<file path="src/rtl/facing_turn_controller_if.sv">
// Bundle of game-frame inputs and facing/turn outputs between the movement logic and the
// sprite renderer. The master drives the positions; the slave is the facing controller.
interface facing_turn_controller_if;
  logic       frame_tick;
  logic [6:0] sprite1_x;
  logic [6:0] sprite2_x;
  logic       p1_busy;
  logic       p2_busy;
  logic       sprite1_facing_right;
  logic       sprite2_facing_right;
  logic       p1_turning;
  logic       p2_turning;
  logic       p1_turn_start;
  logic       p2_turn_start;

  modport master (
    output frame_tick,
    output sprite1_x,
    output sprite2_x,
    output p1_busy,
    output p2_busy,
    input  sprite1_facing_right,
    input  sprite2_facing_right,
    input  p1_turning,
    input  p2_turning,
    input  p1_turn_start,
    input  p2_turn_start
  );

  modport slave (
    input  frame_tick,
    input  sprite1_x,
    input  sprite2_x,
    input  p1_busy,
    input  p2_busy,
    output sprite1_facing_right,
    output sprite2_facing_right,
    output p1_turning,
    output p2_turning,
    output p1_turn_start,
    output p2_turn_start
  );
endinterface

</file>
<file path="src/rtl/facing_turn_controller.sv">
// Debounced, busy-gated fighter turnarounds with a fixed-length turn animation per player.
// Define FACING_HYST_EN to require HYST_FRAMES eligible ticks before a turn (else the first).
module facing_turn_controller #(
  parameter int unsigned DEADBAND    = 2,
  parameter int unsigned HYST_FRAMES = 3,
  parameter int unsigned TURN_FRAMES = 4
) (
  input logic                     clk,
  input logic                     reset,
  facing_turn_controller_if.slave bus
);

  typedef enum logic [1:0] {StIdle, StPending, StTurning} state_e;

  localparam logic [7:0] Deadband  = 8'(DEADBAND);
  localparam logic [3:0] TurnLimit = 4'(TURN_FRAMES);
`ifdef FACING_HYST_EN
  localparam logic [3:0] HystLimit = 4'(HYST_FRAMES);
`else
  localparam logic [3:0] HystLimit = 4'd1;
`endif

  logic [7:0] x1, x2;
  logic       p1_left_q, p1_left_d;

  // Index 0 is player 1, index 1 is player 2.
  state_e     state_q [2];
  state_e     state_d [2];
  logic [3:0] cnt_q   [2];
  logic [3:0] cnt_d   [2];
  logic [1:0] facing_q, facing_d;
  logic [1:0] turning_q, turning_d;
  logic [1:0] start_q, start_d;
  logic [1:0] desired, busy;

  assign x1 = {1'b0, bus.sprite1_x};
  assign x2 = {1'b0, bus.sprite2_x};

  // Separation within the deadband keeps the previous side, so sprites standing close don't flicker.
  always_comb begin
    p1_left_d = p1_left_q;
    if (x1 + Deadband < x2) begin
      p1_left_d = 1'b1;
    end else if (x2 + Deadband < x1) begin
      p1_left_d = 1'b0;
    end
  end

  assign desired = {~p1_left_q, p1_left_q};
  assign busy    = {bus.p2_busy, bus.p1_busy};

  always_comb begin
    for (int i = 0; i < 2; i++) begin
      state_d[i]   = state_q[i];
      cnt_d[i]     = cnt_q[i];
      facing_d[i]  = facing_q[i];
      turning_d[i] = turning_q[i];
      start_d[i]   = 1'b0;

      unique case (state_q[i])
        StIdle: begin
          if (desired[i] != facing_q[i]) begin
            state_d[i] = StPending;
            cnt_d[i]   = 4'd0;
          end
        end
        StPending: begin
          if (desired[i] == facing_q[i]) begin
            state_d[i] = StIdle;
            cnt_d[i]   = 4'd0;
          end else if (bus.frame_tick && !busy[i]) begin
            if (cnt_q[i] + 4'd1 == HystLimit) begin
              state_d[i]   = StTurning;
              cnt_d[i]     = 4'd0;
              facing_d[i]  = ~facing_q[i];
              turning_d[i] = 1'b1;
              start_d[i]   = 1'b1;
            end else begin
              cnt_d[i] = cnt_q[i] + 4'd1;
            end
          end
        end
        StTurning: begin
          // Position and busy are deliberately ignored until the animation finishes.
          if (bus.frame_tick) begin
            if (cnt_q[i] + 4'd1 == TurnLimit) begin
              state_d[i]   = StIdle;
              cnt_d[i]     = 4'd0;
              turning_d[i] = 1'b0;
            end else begin
              cnt_d[i] = cnt_q[i] + 4'd1;
            end
          end
        end
        default: begin
          state_d[i]   = StIdle;
          cnt_d[i]     = 4'd0;
          turning_d[i] = 1'b0;
        end
      endcase
    end
  end

  always_ff @(posedge clk) begin
    if (reset) begin
      p1_left_q  <= 1'b1;
      state_q[0] <= StIdle;
      state_q[1] <= StIdle;
      cnt_q[0]   <= 4'd0;
      cnt_q[1]   <= 4'd0;
      facing_q   <= 2'b01;
      turning_q  <= 2'b00;
      start_q    <= 2'b00;
    end else begin
      p1_left_q  <= p1_left_d;
      state_q[0] <= state_d[0];
      state_q[1] <= state_d[1];
      cnt_q[0]   <= cnt_d[0];
      cnt_q[1]   <= cnt_d[1];
      facing_q   <= facing_d;
      turning_q  <= turning_d;
      start_q    <= start_d;
    end
  end

  assign bus.sprite1_facing_right = facing_q[0];
  assign bus.sprite2_facing_right = facing_q[1];
  assign bus.p1_turning           = turning_q[0];
  assign bus.p2_turning           = turning_q[1];
  assign bus.p1_turn_start        = start_q[0];
  assign bus.p2_turn_start        = start_q[1];

endmodule

</file>
<file path="src/flat_wrapper.sv">
// flat-port wrapper written by rule: the top's interface ports become plain ports
module facing_turn_controller_flat 
#(
  parameter int unsigned DEADBAND    = 2,
  parameter int unsigned HYST_FRAMES = 3,
  parameter int unsigned TURN_FRAMES = 4
)
  (clk, reset, bus_frame_tick, bus_sprite1_x, bus_sprite2_x, bus_p1_busy, bus_p2_busy, bus_sprite1_facing_right, bus_sprite2_facing_right, bus_p1_turning, bus_p2_turning, bus_p1_turn_start, bus_p2_turn_start);
  facing_turn_controller_if bus_i ();
  input logic clk;
  input logic reset;
  input wire logic [$bits(bus_i.frame_tick)-1:0] bus_frame_tick;
  input wire logic [$bits(bus_i.sprite1_x)-1:0] bus_sprite1_x;
  input wire logic [$bits(bus_i.sprite2_x)-1:0] bus_sprite2_x;
  input wire logic [$bits(bus_i.p1_busy)-1:0] bus_p1_busy;
  input wire logic [$bits(bus_i.p2_busy)-1:0] bus_p2_busy;
  output wire logic [$bits(bus_i.sprite1_facing_right)-1:0] bus_sprite1_facing_right;
  output wire logic [$bits(bus_i.sprite2_facing_right)-1:0] bus_sprite2_facing_right;
  output wire logic [$bits(bus_i.p1_turning)-1:0] bus_p1_turning;
  output wire logic [$bits(bus_i.p2_turning)-1:0] bus_p2_turning;
  output wire logic [$bits(bus_i.p1_turn_start)-1:0] bus_p1_turn_start;
  output wire logic [$bits(bus_i.p2_turn_start)-1:0] bus_p2_turn_start;
  assign bus_i.frame_tick = bus_frame_tick;
  assign bus_i.sprite1_x = bus_sprite1_x;
  assign bus_i.sprite2_x = bus_sprite2_x;
  assign bus_i.p1_busy = bus_p1_busy;
  assign bus_i.p2_busy = bus_p2_busy;
  assign bus_sprite1_facing_right = bus_i.sprite1_facing_right;
  assign bus_sprite2_facing_right = bus_i.sprite2_facing_right;
  assign bus_p1_turning = bus_i.p1_turning;
  assign bus_p2_turning = bus_i.p2_turning;
  assign bus_p1_turn_start = bus_i.p1_turn_start;
  assign bus_p2_turn_start = bus_i.p2_turn_start;
  facing_turn_controller #(.DEADBAND(DEADBAND), .HYST_FRAMES(HYST_FRAMES), .TURN_FRAMES(TURN_FRAMES)) u_core (.clk(clk), .reset(reset), .bus(bus_i));
endmodule
</file>
<file path="config.mk">
export PLATFORM = ihp-sg13g2
export DESIGN_NAME = facing_turn_controller_flat
export DESIGN_NICKNAME = d
export VERILOG_FILES = /design/src/rtl/facing_turn_controller_if.sv /design/src/rtl/facing_turn_controller.sv /design/src/flat_wrapper.sv
export SDC_FILE = /design/constraint.sdc
export NUM_CORES = 1
export LEC_CHECK = 0
export BUFFER_PORTS_ARGS = -buffer_cell sg13g2_buf_2
export CAP_MARGIN = 20
export CELL_PAD_IN_SITES_DETAIL_PLACEMENT = 1
export CELL_PAD_IN_SITES_GLOBAL_PLACEMENT = 1
export CORE_ASPECT_RATIO = 1.25
export CORE_MARGIN = 30
export CORE_UTILIZATION = 48
export CTS_CLUSTER_SIZE = 7
export DETAILED_ROUTE_END_ITERATION = 12
export PLACE_DENSITY_LB_ADDON = 0.1
export RECOVER_POWER = 100
export SLEW_MARGIN = 15
export SYNTH_ARGS = -nofsm -noshare
export SYNTH_HDL_FRONTEND = slang
export SYNTH_SLANG_ARGS = --single-unit
</file>
<file path="constraint.sdc">
create_clock -name clk -period 2.1 [get_ports clk]
set_clock_uncertainty 0.05 [all_clocks]
set_input_delay 0.21 -clock clk [delete_from_list [all_inputs] [get_ports clk]]
set_output_delay 0.21 -clock clk [all_outputs]
set_load 0.01 [all_outputs]
</file>
==> reports/qor.txt, run 1 <==
Final Critical Period: 1.37 ns
Post-CTS Setup Bufs: 0
initial antenna violation count: 0
pin slew with the least headroom to its limit: 0.285 ns
status: completed
starting density of the core: 0.491
DP Area: 3050 sq um
RSZ-0062 raised after global routing: false
root buf cell: buf_4
Die Footprint: 18500 sq um
worst r2r path cells: 6
final net count: 272
synth unique cells: 34
Layout fillers: 426
Synth top area share: 0.339
Worst setup EP type: register
largest net degree at the start of global routing: 9
Slew HR: 0.886
CP arrival: 1.36 ns
CP peak stage delay: 0.25 ns
Well Taps: 0
first-pass GRT wire length: 8.99 mm
WS Path Type: reg2reg
Chip Width: 128 microns
delay-heaviest family, CP: simple AND/OR/NAND/NOR gates
post-route ant nets: 0
Max Freq: 729 MHz
CP Depth: 6
total grt overflow: 0
DRC Markers: 0
clk slew on worst S/H paths: 0.04 ns
H-tree depth: 2
Min-Delay Path Class: in2reg
Syn Std Cell Area: 2750 sq um
CP Launch Type: register
Synth-to-Final Area Change: 12.7%
TNS Setup: 0 ns
LEAKAGE: 0.137 uW
GRT Metal3 Usage: 0.0588
period utilization: 0.653
peak supply drop: 2.45 mV
clock sink count: 19
Final Max Tran Viols: 0
max-fanout violation count: 0
PwrDens: 280 nW/um^2
CP max FO: 6
1st-pass router iterations: 4
# diodes: 0
Cells after Synth: 203
Final Hold Fails: 0
busiest grt layer: Metal2
dominant cells by area after synthesis: dfrbpq_1, o21ai_1, a21oi_1
Die Y: 145 microns
CTS tree: built
Critical Path End: u_core.cnt_q[0][2]
# setup viols final: 0
layout cell share with drive strength beyond 1: 0.0992
r2r setup slk: 0.73 ns
Ys Warns: 1
dpl hpwl: 4.74 mm
Seq cells post-synth: 19
PortBufs: 24
worst r2r dst: u_core.cnt_q[0][2]
vias in the first global route: 1471
core box area: 5590 sq um
# IOs: 25
routability cong.: 0.493
CP Cell Sequence: xor2_1 -> and3_1 -> nor3_1 -> nor2_1 -> a21oi_1 -> nor4_1
Avg Cell Area, Syn: 13.5 sq um
vias: 1516
final instance area: 3090 sq um
CP max stage cell: dfrbpq_1
WL per Instance: 23.1 microns
Worst setup startpoint: u_core.p1_left_q
gr usage total: 0.0428
r2r startpoint: u_core.p1_left_q
largest area contributor in the netlist: dfrbpq_1
Metal4 Use GR: 0
Via-to-Cell Ratio: 6.02
TritonCTS Buffers: 5
GRT Metal2 Usage: 0.118
Post-Route WL: 5.82 mm
initial DRC count: 149
Buf+Inv Stages, Crit Path: 0
Synth Flop Type: dfrbpq_1
Rows: 22
# hold bufs at CTS: 0
Worst-Skew Late Latency: 0.19 ns
max cap viols: 0
data required time of the worst path: 2.09 ns
post-cts sizing count: 0
sequential area share after synthesis: 0.339
clock buffer depth: 2
[cells in the mapped netlist (2+ instances only)]
library cell  instances
mux2_1                3
xnor2_1               6
dfrbpq_1             19
nor2_1               21
a221oi_1              4
nand4_1               4
nand2_1              15
xor2_1                6
nor3_1                6
nor2_2                3
nor2b_1               9
or2_1                 5
and2_1                6
nand3_1               5
inv_1                 9
a21oi_1              21
or4_1                 3
nor4_1                2
a21o_1                5
nand2b_1             13
buf_4                 2
o21ai_1              23
buf_8                 2
[per-stage QoR]
step	instances	setup slack, ns	power (uW)	util	hold WS, ns
floorplan	221	0.967	655	-	0.246
global placement	246	0.824	694	0.546	0.248
detailed placement	246	0.741	704	0.546	0.250
CTS	252	0.820	875	0.560	0.136
global route	252	0.636	902	0.554	0.139
finish	252	0.729	865	0.554	0.140
[routing by layer]
metal | wire length, microns | vias to the layer above
Metal1 | - | 798
Metal2 | 3510 | 688
Metal3 | 2170 | 30
Metal4 | 142 | 0
Metal5 | 0 | -
[cells in the final DEF (no fill, tap or decap)]
| cell | n |
|---|---|
| nand2_1 | 15 |
| nand3_1 | 5 |
| and2_1 | 7 |
| and4_1 | 1 |
| nor4_1 | 2 |
| buf_1 | 13 |
| and3_1 | 1 |
| nor2b_1 | 9 |
| a21o_1 | 5 |
| xor2_1 | 6 |
| inv_1 | 10 |
| mux2_1 | 3 |
| or2_1 | 5 |
| a221oi_1 | 4 |
| nand3b_1 | 1 |
| buf_2 | 17 |
| xnor2_1 | 6 |
| nand2b_1 | 13 |
| o21ai_1 | 23 |
| tiehi | 19 |
| and3_2 | 1 |
| or4_1 | 3 |
| nand4_1 | 4 |
| nor2_1 | 24 |
| inv_2 | 1 |
| a21oi_1 | 22 |
| nor3_1 | 7 |
| buf_4 | 5 |
| nor4_2 | 1 |
| dfrbpq_1 | 19 |
[sequential cells by signal, summed over array words and instances (netlist names)]
signal and count:
u_core.cnt_q 8, u_core.state_q 4, u_core.facing_q 2, u_core.start_q 2, u_core.turning_q 2, u_core.p1_left_q 1
[where the power goes]
group	total (uW)	internal, uW	switching [uW]
Combinational	177	76.7	100
Sequential	519	507	11.8
Clock	170	88.8	80.9
Total	865	672	193
[area by class of cell]
type                            instances  area (sq um)  share of cell area
Clock buffer                            5          72.6              0.0235
Sequential cell                        19           931               0.301
Timing Repair Buffer                   30           249              0.0804
Tie cell                               19           138              0.0446
Inverter                               10          56.2              0.0182
Clock inverter                          1          5.44             0.00176
Multi-Input combinational cell        168          1640               0.531
[how the worst min path moves through the flow]
stage | startpoint | to | slack (ns) | depth (start not counted)
after floorplan | u_core.cnt_q[0][7] | u_core.cnt_q[0][7] | 0.25 | 2
after global placement | u_core.turning_q[1] | u_core.turning_q[1] | 0.25 | 2
after detailed placement | u_core.turning_q[1] | u_core.turning_q[1] | 0.25 | 2
after CTS | reset | u_core.turning_q[1] | 0.14 | 2
after global routing | reset | u_core.turning_q[1] | 0.14 | 2
final | reset | u_core.turning_q[1] | 0.14 | 2
[cell families after synthesis]
| logic type | Yosys count | share of synthesized area |
|---|---|---|
| xor gates and xnor gates | 12 | 0.0635 |
| and+or+nand+nor | 99 | 0.329 |
| DFF | 19 | 0.339 |
| AOI/OAI and AO/OA | 54 | 0.195 |
| other | 1 | 0.00264 |
| muxes | 3 | 0.0198 |
| buffers and inverters | 15 | 0.0509 |
(Power assumes the default switching activity.)
==> run 2: changes to the inputs <==
--- a/config.mk
+++ b/config.mk
@@ -11,7 +11,7 @@
 export CELL_PAD_IN_SITES_GLOBAL_PLACEMENT = 1
 export CORE_ASPECT_RATIO = 1.25
 export CORE_MARGIN = 30
-export CORE_UTILIZATION = 48
+export CORE_UTILIZATION = 45
 export CTS_CLUSTER_SIZE = 7
 export DETAILED_ROUTE_END_ITERATION = 12
 export PLACE_DENSITY_LB_ADDON = 0.1
==> constraint.sdc (replaced) <==
create_clock -name clk -period 1.4 [get_ports clk]
set_clock_uncertainty 0.05 [all_clocks]
set_input_delay 0.14 -clock clk [delete_from_list [all_inputs] [get_ports clk]]
set_output_delay 0.14 -clock clk [all_outputs]
set_load 0.01 [all_outputs]
==> run 2 against run 1 <==
  * Clock-buffer cell count unchanged
  * Routed wire length decreased by 2.7%
  * Worst hold slack got worse by 0.083 ns
  * Via count decreased by 3.0%
  * Sequential cell count unchanged
  * Final area increased by 0.47%
  * Clock power increased by 52%
  * Non-clock buffer count unchanged
  * Global-route usage decreased by 0.24 points
  * Total power increased by 51%
  * First-iteration DRC count decreased by 54%
  * Critical endpoint is now u_core.state_q[0][1]
  * Largest cell class unchanged
==> reports/qor.txt, run 2 (synthesis results as in run 1) <==
Min-Delay Path Class: in2reg (unchanged)
delay-heaviest family, CP: simple AND/OR/NAND/NOR gates (unchanged)
CTS tree: built (unchanged)
CP Launch Type: register (unchanged)
first-pass GRT wire length: 8.96 mm (was 8.99 mm)
final net count: 272 (unchanged)
TNS Setup: 0 ns (unchanged)
Final Critical Period: 1.25 ns (was 1.37 ns)
peak supply drop: 2.31 mV (was 2.45 mV)
Die Footprint: 19100 sq um (was 18500 sq um)
WL per Instance: 22.5 microns (was 23.1 microns)
TritonCTS Buffers: 5 (unchanged)
CP max stage cell: dfrbpq_1 (unchanged)
Buf+Inv Stages, Crit Path: 0 (unchanged)
Die Y: 147 microns (was 145 microns)
PwrDens: 419 nW/um^2 (was 280 nW/um^2)
Rows: 23 (was 22)
# IOs: 25 (unchanged)
root buf cell: buf_4 (unchanged)
Chip Width: 130 microns (was 128 microns)
Worst-Skew Late Latency: 0.19 ns (about the same)
LEAKAGE: 0.165 uW (was 0.137 uW)
H-tree depth: 2 (unchanged)
Post-Route WL: 5.67 mm (was 5.82 mm)
Final Hold Fails: 0 (unchanged)
final worst slack: 0.150 ns (was 0.729 ns)
vias: 1470 (was 1516)
CP arrival: 1.27 ns (was 1.36 ns)
core box area: 6050 sq um (was 5590 sq um)
pre-CTS WS: 0.163 ns (was 0.741 ns)
initial DRC count: 69 (was 149)
Placed Instances: 246 (unchanged)
status: completed (unchanged)
largest net degree at the start of global routing: 9 (unchanged)
commonest non-fill, non-tap cell in the layout: o21ai_1 (was nor2_1)
gr usage total: 0.0404 (was 0.0428)
max reg flops: 8 (unchanged)
dpl hpwl: 4.71 mm (was 4.74 mm)
CP Cell Sequence: xor2_1 -> and3_1 -> nor3_2 -> o21ai_1 -> mux2_1 -> and2_1 (was xor2_1 -> and3_1 -> nor3_1 -> nor2_1 -> a21oi_1 -> nor4_1)
data required time of the worst path: 1.42 ns (was 2.09 ns)
routability cong.: 0.496 (was 0.493)
Biggest register: u_core.cnt_q (unchanged)
1st-pass router iterations: 4 (unchanged)
DP Area: 3050 sq um (unchanged)
Highest Signal Layer: Metal5 (was Metal4)
# diodes: 0 (unchanged)
final instance area: 3110 sq um (was 3090 sq um)
Worst setup EP type: register (unchanged)
clock buffer depth: 2 (unchanged)
CP max FO: 4 (was 6)
clock sink count: 19 (unchanged)
starting density of the core: 0.454 (was 0.491)
Post-Layout Cell Count: 252 (unchanged)
clk slew on worst S/H paths: 0.04 ns (about the same)
RSZ-0062 raised after global routing: false (unchanged)
layout cell share with drive strength beyond 1: 0.111 (was 0.0992)
# hold bufs at CTS: 0 (unchanged)
max cap viols: 0 (unchanged)
largest registers: u_core.cnt_q x8, u_core.state_q x4 (unchanged)
post-route ant nets: 0 (unchanged)
WS Path Type: reg2reg (unchanged)
Well Taps: 0 (unchanged)
length of routed Metal3 wiring: 2.22 mm (was 2.17 mm)
PortBufs: 24 (unchanged)
period utilization: 0.893 (was 0.653)
Post-CTS Setup Bufs: 0 (unchanged)
Via-to-Cell Ratio: 5.83 (was 6.02)
total grt overflow: 0 (unchanged)
vias in the first global route: 1461 (was 1471)
DRC Markers: 0 (unchanged)
initial antenna violation count: 0 (unchanged)
Layout fillers: 474 (was 426)
Metal2 Wirelength: 3.33 mm (was 3.51 mm)
worst hold slack: 0.0570 ns (was 0.140 ns)
Metal4 wire length: 115 microns (was 142 microns)
Final Max Tran Viols: 0 (unchanged)
post-cts sizing count: 0 (unchanged)
most frequent cells in the layout: o21ai_1, nor2_1, a21oi_1 (was nor2_1, o21ai_1, a21oi_1)
max-fanout violation count: 0 (unchanged)
Max Freq: 800 MHz (was 729 MHz)
pin slew with the least headroom to its limit: 0.209 ns (was 0.285 ns)
# setup viols final: 0 (unchanged)
Synth-to-Final Area Change: 13.2% (was 12.7%)
Slew HR: 0.917 (was 0.886)
CP peak stage delay: 0.23 ns (was 0.25 ns)
==> run 2: changes by cell type in the layout (fill, tap and decap cells not counted) <==
| cell | change |
|---|---|
| nor2_1 | -2 |
| nor2_2 | +2 |
| nor3_1 | -1 |
| nor3_2 | +1 |
==> run 2: layer usage <==
layer,vias to the layer above,global-route usage
Metal1,798,-
Metal2,650,0.111
Metal3,20,0.0580
Metal4,2,0
Metal5,-,0
==> run 2: final cells by class <==
cell class | count | area (sq um) | area share
clock buffer | 5 | 72.6 | 0.0234
clock inverter | 1 | 5.44 | 0.00175
inverter | 10 | 56.2 | 0.0181
multi-input combinational | 168 | 1660 | 0.533
sequential | 19 | 931 | 0.299
tie | 19 | 138 | 0.0444
timing repair buffer | 30 | 249 | 0.0800
==> run 2: per-stage QoR <==
stage           util  total power (uW)
3_3_place_gp   0.505              1040
6_report       0.514              1300
3_5_place_dp   0.505              1050
2_1_floorplan      -               982
5_1_grt        0.514              1360
4_1_cts        0.518              1320
==> run 2: final timing paths <==
| path | startpoint | to | slack, ns | cells past startpoint |
|---|---|---|---|---|
| max | u_core.p1_left_q | u_core.state_q[0][1] | 0.15 | 6 |
| min | reset | u_core.turning_q[1] | 0.06 | 2 |
| max reg2reg | u_core.p1_left_q | u_core.state_q[0][1] | 0.15 | 6 |
| min reg2reg | u_core.turning_q[1] | u_core.turning_q[1] | 0.26 | 2 |
==> run 2: power breakdown <==
part / internal, uW / switching (uW)
combinational: 118 / 143
sequential: 760 / 23.3
clock: 133 / 125
total: 1010 / 292
==> run 3: changes to the inputs <==
--- a/config.mk
+++ b/config.mk
@@ -10,7 +10,7 @@
 export CELL_PAD_IN_SITES_DETAIL_PLACEMENT = 1
 export CELL_PAD_IN_SITES_GLOBAL_PLACEMENT = 1
 export CORE_ASPECT_RATIO = 1.25
-export CORE_MARGIN = 30
+export CORE_MARGIN = 17
 export CORE_UTILIZATION = 45
 export CTS_CLUSTER_SIZE = 7
 export DETAILED_ROUTE_END_ITERATION = 12
==> run 3 against run 2 <==
  * Via count barely moved
  * Utilization grew 2.7 points
  * First-iteration DRC count rose by 23%
  * Fmax increased by 2.6%
  * Register-to-register slack gained 0.03 ns
  * Critical path depth did not move
  * Critical path type unchanged
  * Largest power group unchanged
  * Highest routed layer is now Metal4
==> reports/qor.txt, run 3 (synthesis results as in run 1) <==
data required time of the worst path: 1.41 ns (was 1.42 ns)
CTS tree: built (unchanged)
most frequent cells in the layout: o21ai_1, nor2_1, a21oi_1 (unchanged)
dpl hpwl: 4.43 mm (was 4.71 mm)
CP peak stage delay: 0.23 ns (about the same)
post-route ant nets: 0 (unchanged)
gr usage total: 0.0639 (was 0.0404)
CP Launch Type: register (unchanged)
commonest non-fill, non-tap cell in the layout: o21ai_1 (unchanged)
WS Path Type: reg2reg (unchanged)
WL per Instance: 21.0 microns (was 22.5 microns)
CP arrival: 1.23 ns (was 1.27 ns)
clock sink count: 19 (unchanged)
Worst-Skew Late Latency: 0.18 ns (was 0.19 ns)
Chip Width: 104 microns (was 130 microns)
# diodes: 0 (unchanged)
post-cts sizing count: 0 (unchanged)
Final Hold Fails: 0 (unchanged)
status: completed (unchanged)
largest registers: u_core.cnt_q x8, u_core.state_q x4 (unchanged)
DP Area: 3050 sq um (unchanged)
Via-to-Cell Ratio: 5.83 (about the same)
DRC Markers: 0 (unchanged)
NetSw: 284 uW (was 292 uW)
CP max stage cell: dfrbpq_1 (unchanged)
layout cell share with drive strength beyond 1: 0.111 (unchanged)
vias in the first global route: 1551 (was 1461)
largest net degree at the start of global routing: 9 (unchanged)
final net count: 272 (unchanged)
starting density of the core: 0.478 (was 0.454)
Slew HR: 0.915 (was 0.917)
clock buffer depth: 2 (unchanged)
max reg flops: 8 (unchanged)
initial DRC count: 85 (was 69)
Placed Instances: 246 (unchanged)
Final Critical Period: 1.22 ns (was 1.25 ns)
cell-internal power: 1010 uW (about the same)
Final Max Tran Viols: 0 (unchanged)
Seq pwr share: 0.605 (was 0.601)
Rows: 22 (was 23)
Post-Layout Cell Count: 252 (unchanged)
vias: 1469 (was 1470)
Die Footprint: 12600 sq um (was 19100 sq um)
Post-CTS Setup Bufs: 0 (unchanged)
Comb power frac: 0.201 (was 0.200)
Worst setup EP type: register (unchanged)
Clock power frac: 0.195 (was 0.199)
Post-Route WL: 5.30 mm (was 5.67 mm)
period utilization: 0.870 (was 0.893)
# setup viols final: 0 (unchanged)
worst hold slack: 0.0645 ns (was 0.0570 ns)
max-fanout violation count: 0 (unchanged)
clk slew on worst S/H paths: 0.04 ns (about the same)
Min-Delay Path Class: in2reg (unchanged)
TNS Setup: 0 ns (unchanged)
TritonCTS Buffers: 5 (unchanged)
# IOs: 25 (unchanged)
switch share: 0.219 (was 0.224)
max cap viols: 0 (unchanged)
final instance area: 3110 sq um (unchanged)
initial antenna violation count: 0 (unchanged)
1st-pass router iterations: 4 (unchanged)
peak supply drop: 2.61 mV (was 2.31 mV)
Well Taps: 0 (unchanged)
CP max FO: 4 (unchanged)
core box area: 5750 sq um (was 6050 sq um)
RSZ-0062 raised after global routing: false (unchanged)
routability cong.: 0.527 (was 0.496)
total grt overflow: 0 (unchanged)
first-pass GRT wire length: 8.96 mm (about the same)
H-tree depth: 2 (unchanged)
Biggest register: u_core.cnt_q (unchanged)
PwrDens: 417 nW/um^2 (was 419 nW/um^2)
root buf cell: buf_4 (unchanged)
pin slew with the least headroom to its limit: 0.212 ns (was 0.209 ns)
LEAKAGE: 0.146 uW (was 0.165 uW)
# hold bufs at CTS: 0 (unchanged)
Max Freq: 821 MHz (was 800 MHz)
Synth-to-Final Area Change: 13.2% (unchanged)
Die Y: 121 microns (was 147 microns)
CP Cell Sequence: xnor2_1 -> nand2_1 -> nor2_1 -> nand2_1 -> xor2_1 -> nor2_1 (was xor2_1 -> and3_1 -> nor3_2 -> o21ai_1 -> mux2_1 -> and2_1)
PortBufs: 24 (unchanged)
-- run 3: routing by layer --
| metal | up-vias | routed length (microns) | global-route usage |
|---|---|---|---|
| Metal3 | 15 | 2020 | 0.0846 |
| Metal2 | 654 | 3200 | 0.186 |
| Metal4 | 0 | 84 | 0 |
| Metal1 | 800 | - | - |
| Metal5 | - | 0 | 0 |
-- run 3: final timing paths --
check | startpoint | to | slack, ns | cells after the start
min reg2reg | u_core.turning_q[0] | u_core.turning_q[0] | 0.26 | 2
max reg2reg | u_core.p1_left_q | u_core.facing_q[1] | 0.18 | 6
max | u_core.p1_left_q | u_core.facing_q[1] | 0.18 | 6
min | reset | u_core.turning_q[1] | 0.06 | 2
-- run 3: final cells by class --
class                      count  area (sq um)
clock buffer                   5          72.6
clock inverter                 1          5.44
fill                         444          2640
inverter                      10          56.2
multi-input combinational    168          1660
sequential                    19           931
tie                           19           138
timing repair buffer          30           249
-- run 3: worst max-delay path: cells and delay by family, from the launching register on --
family	cells	cell delay [ns]
XOR/XNOR	2	0.30
flip-flops	1	0.23
AND/OR/NAND/NOR	4	0.52
-- run 3: per-stage QoR --
stage	utilization	worst slack, ns	power (uW)
2_1_floorplan	-	0.267	982
3_3_place_gp	0.531	0.255	1040
3_5_place_dp	0.531	0.182	1050
4_1_cts	0.545	0.169	1310
5_1_grt	0.541	0.0575	1370
6_report	0.541	0.182	1300
-- run 3: power by group through the flow --
stage / sequential (uW) / clock [uW] / combinational [uW]
floorplan: 788 / 0 / 194
global placement: 790 / 0 / 250
detailed placement: 793 / 0 / 259
CTS: 784 / 265 / 260
global route: 786 / 292 / 289
finish: 784 / 252 / 260
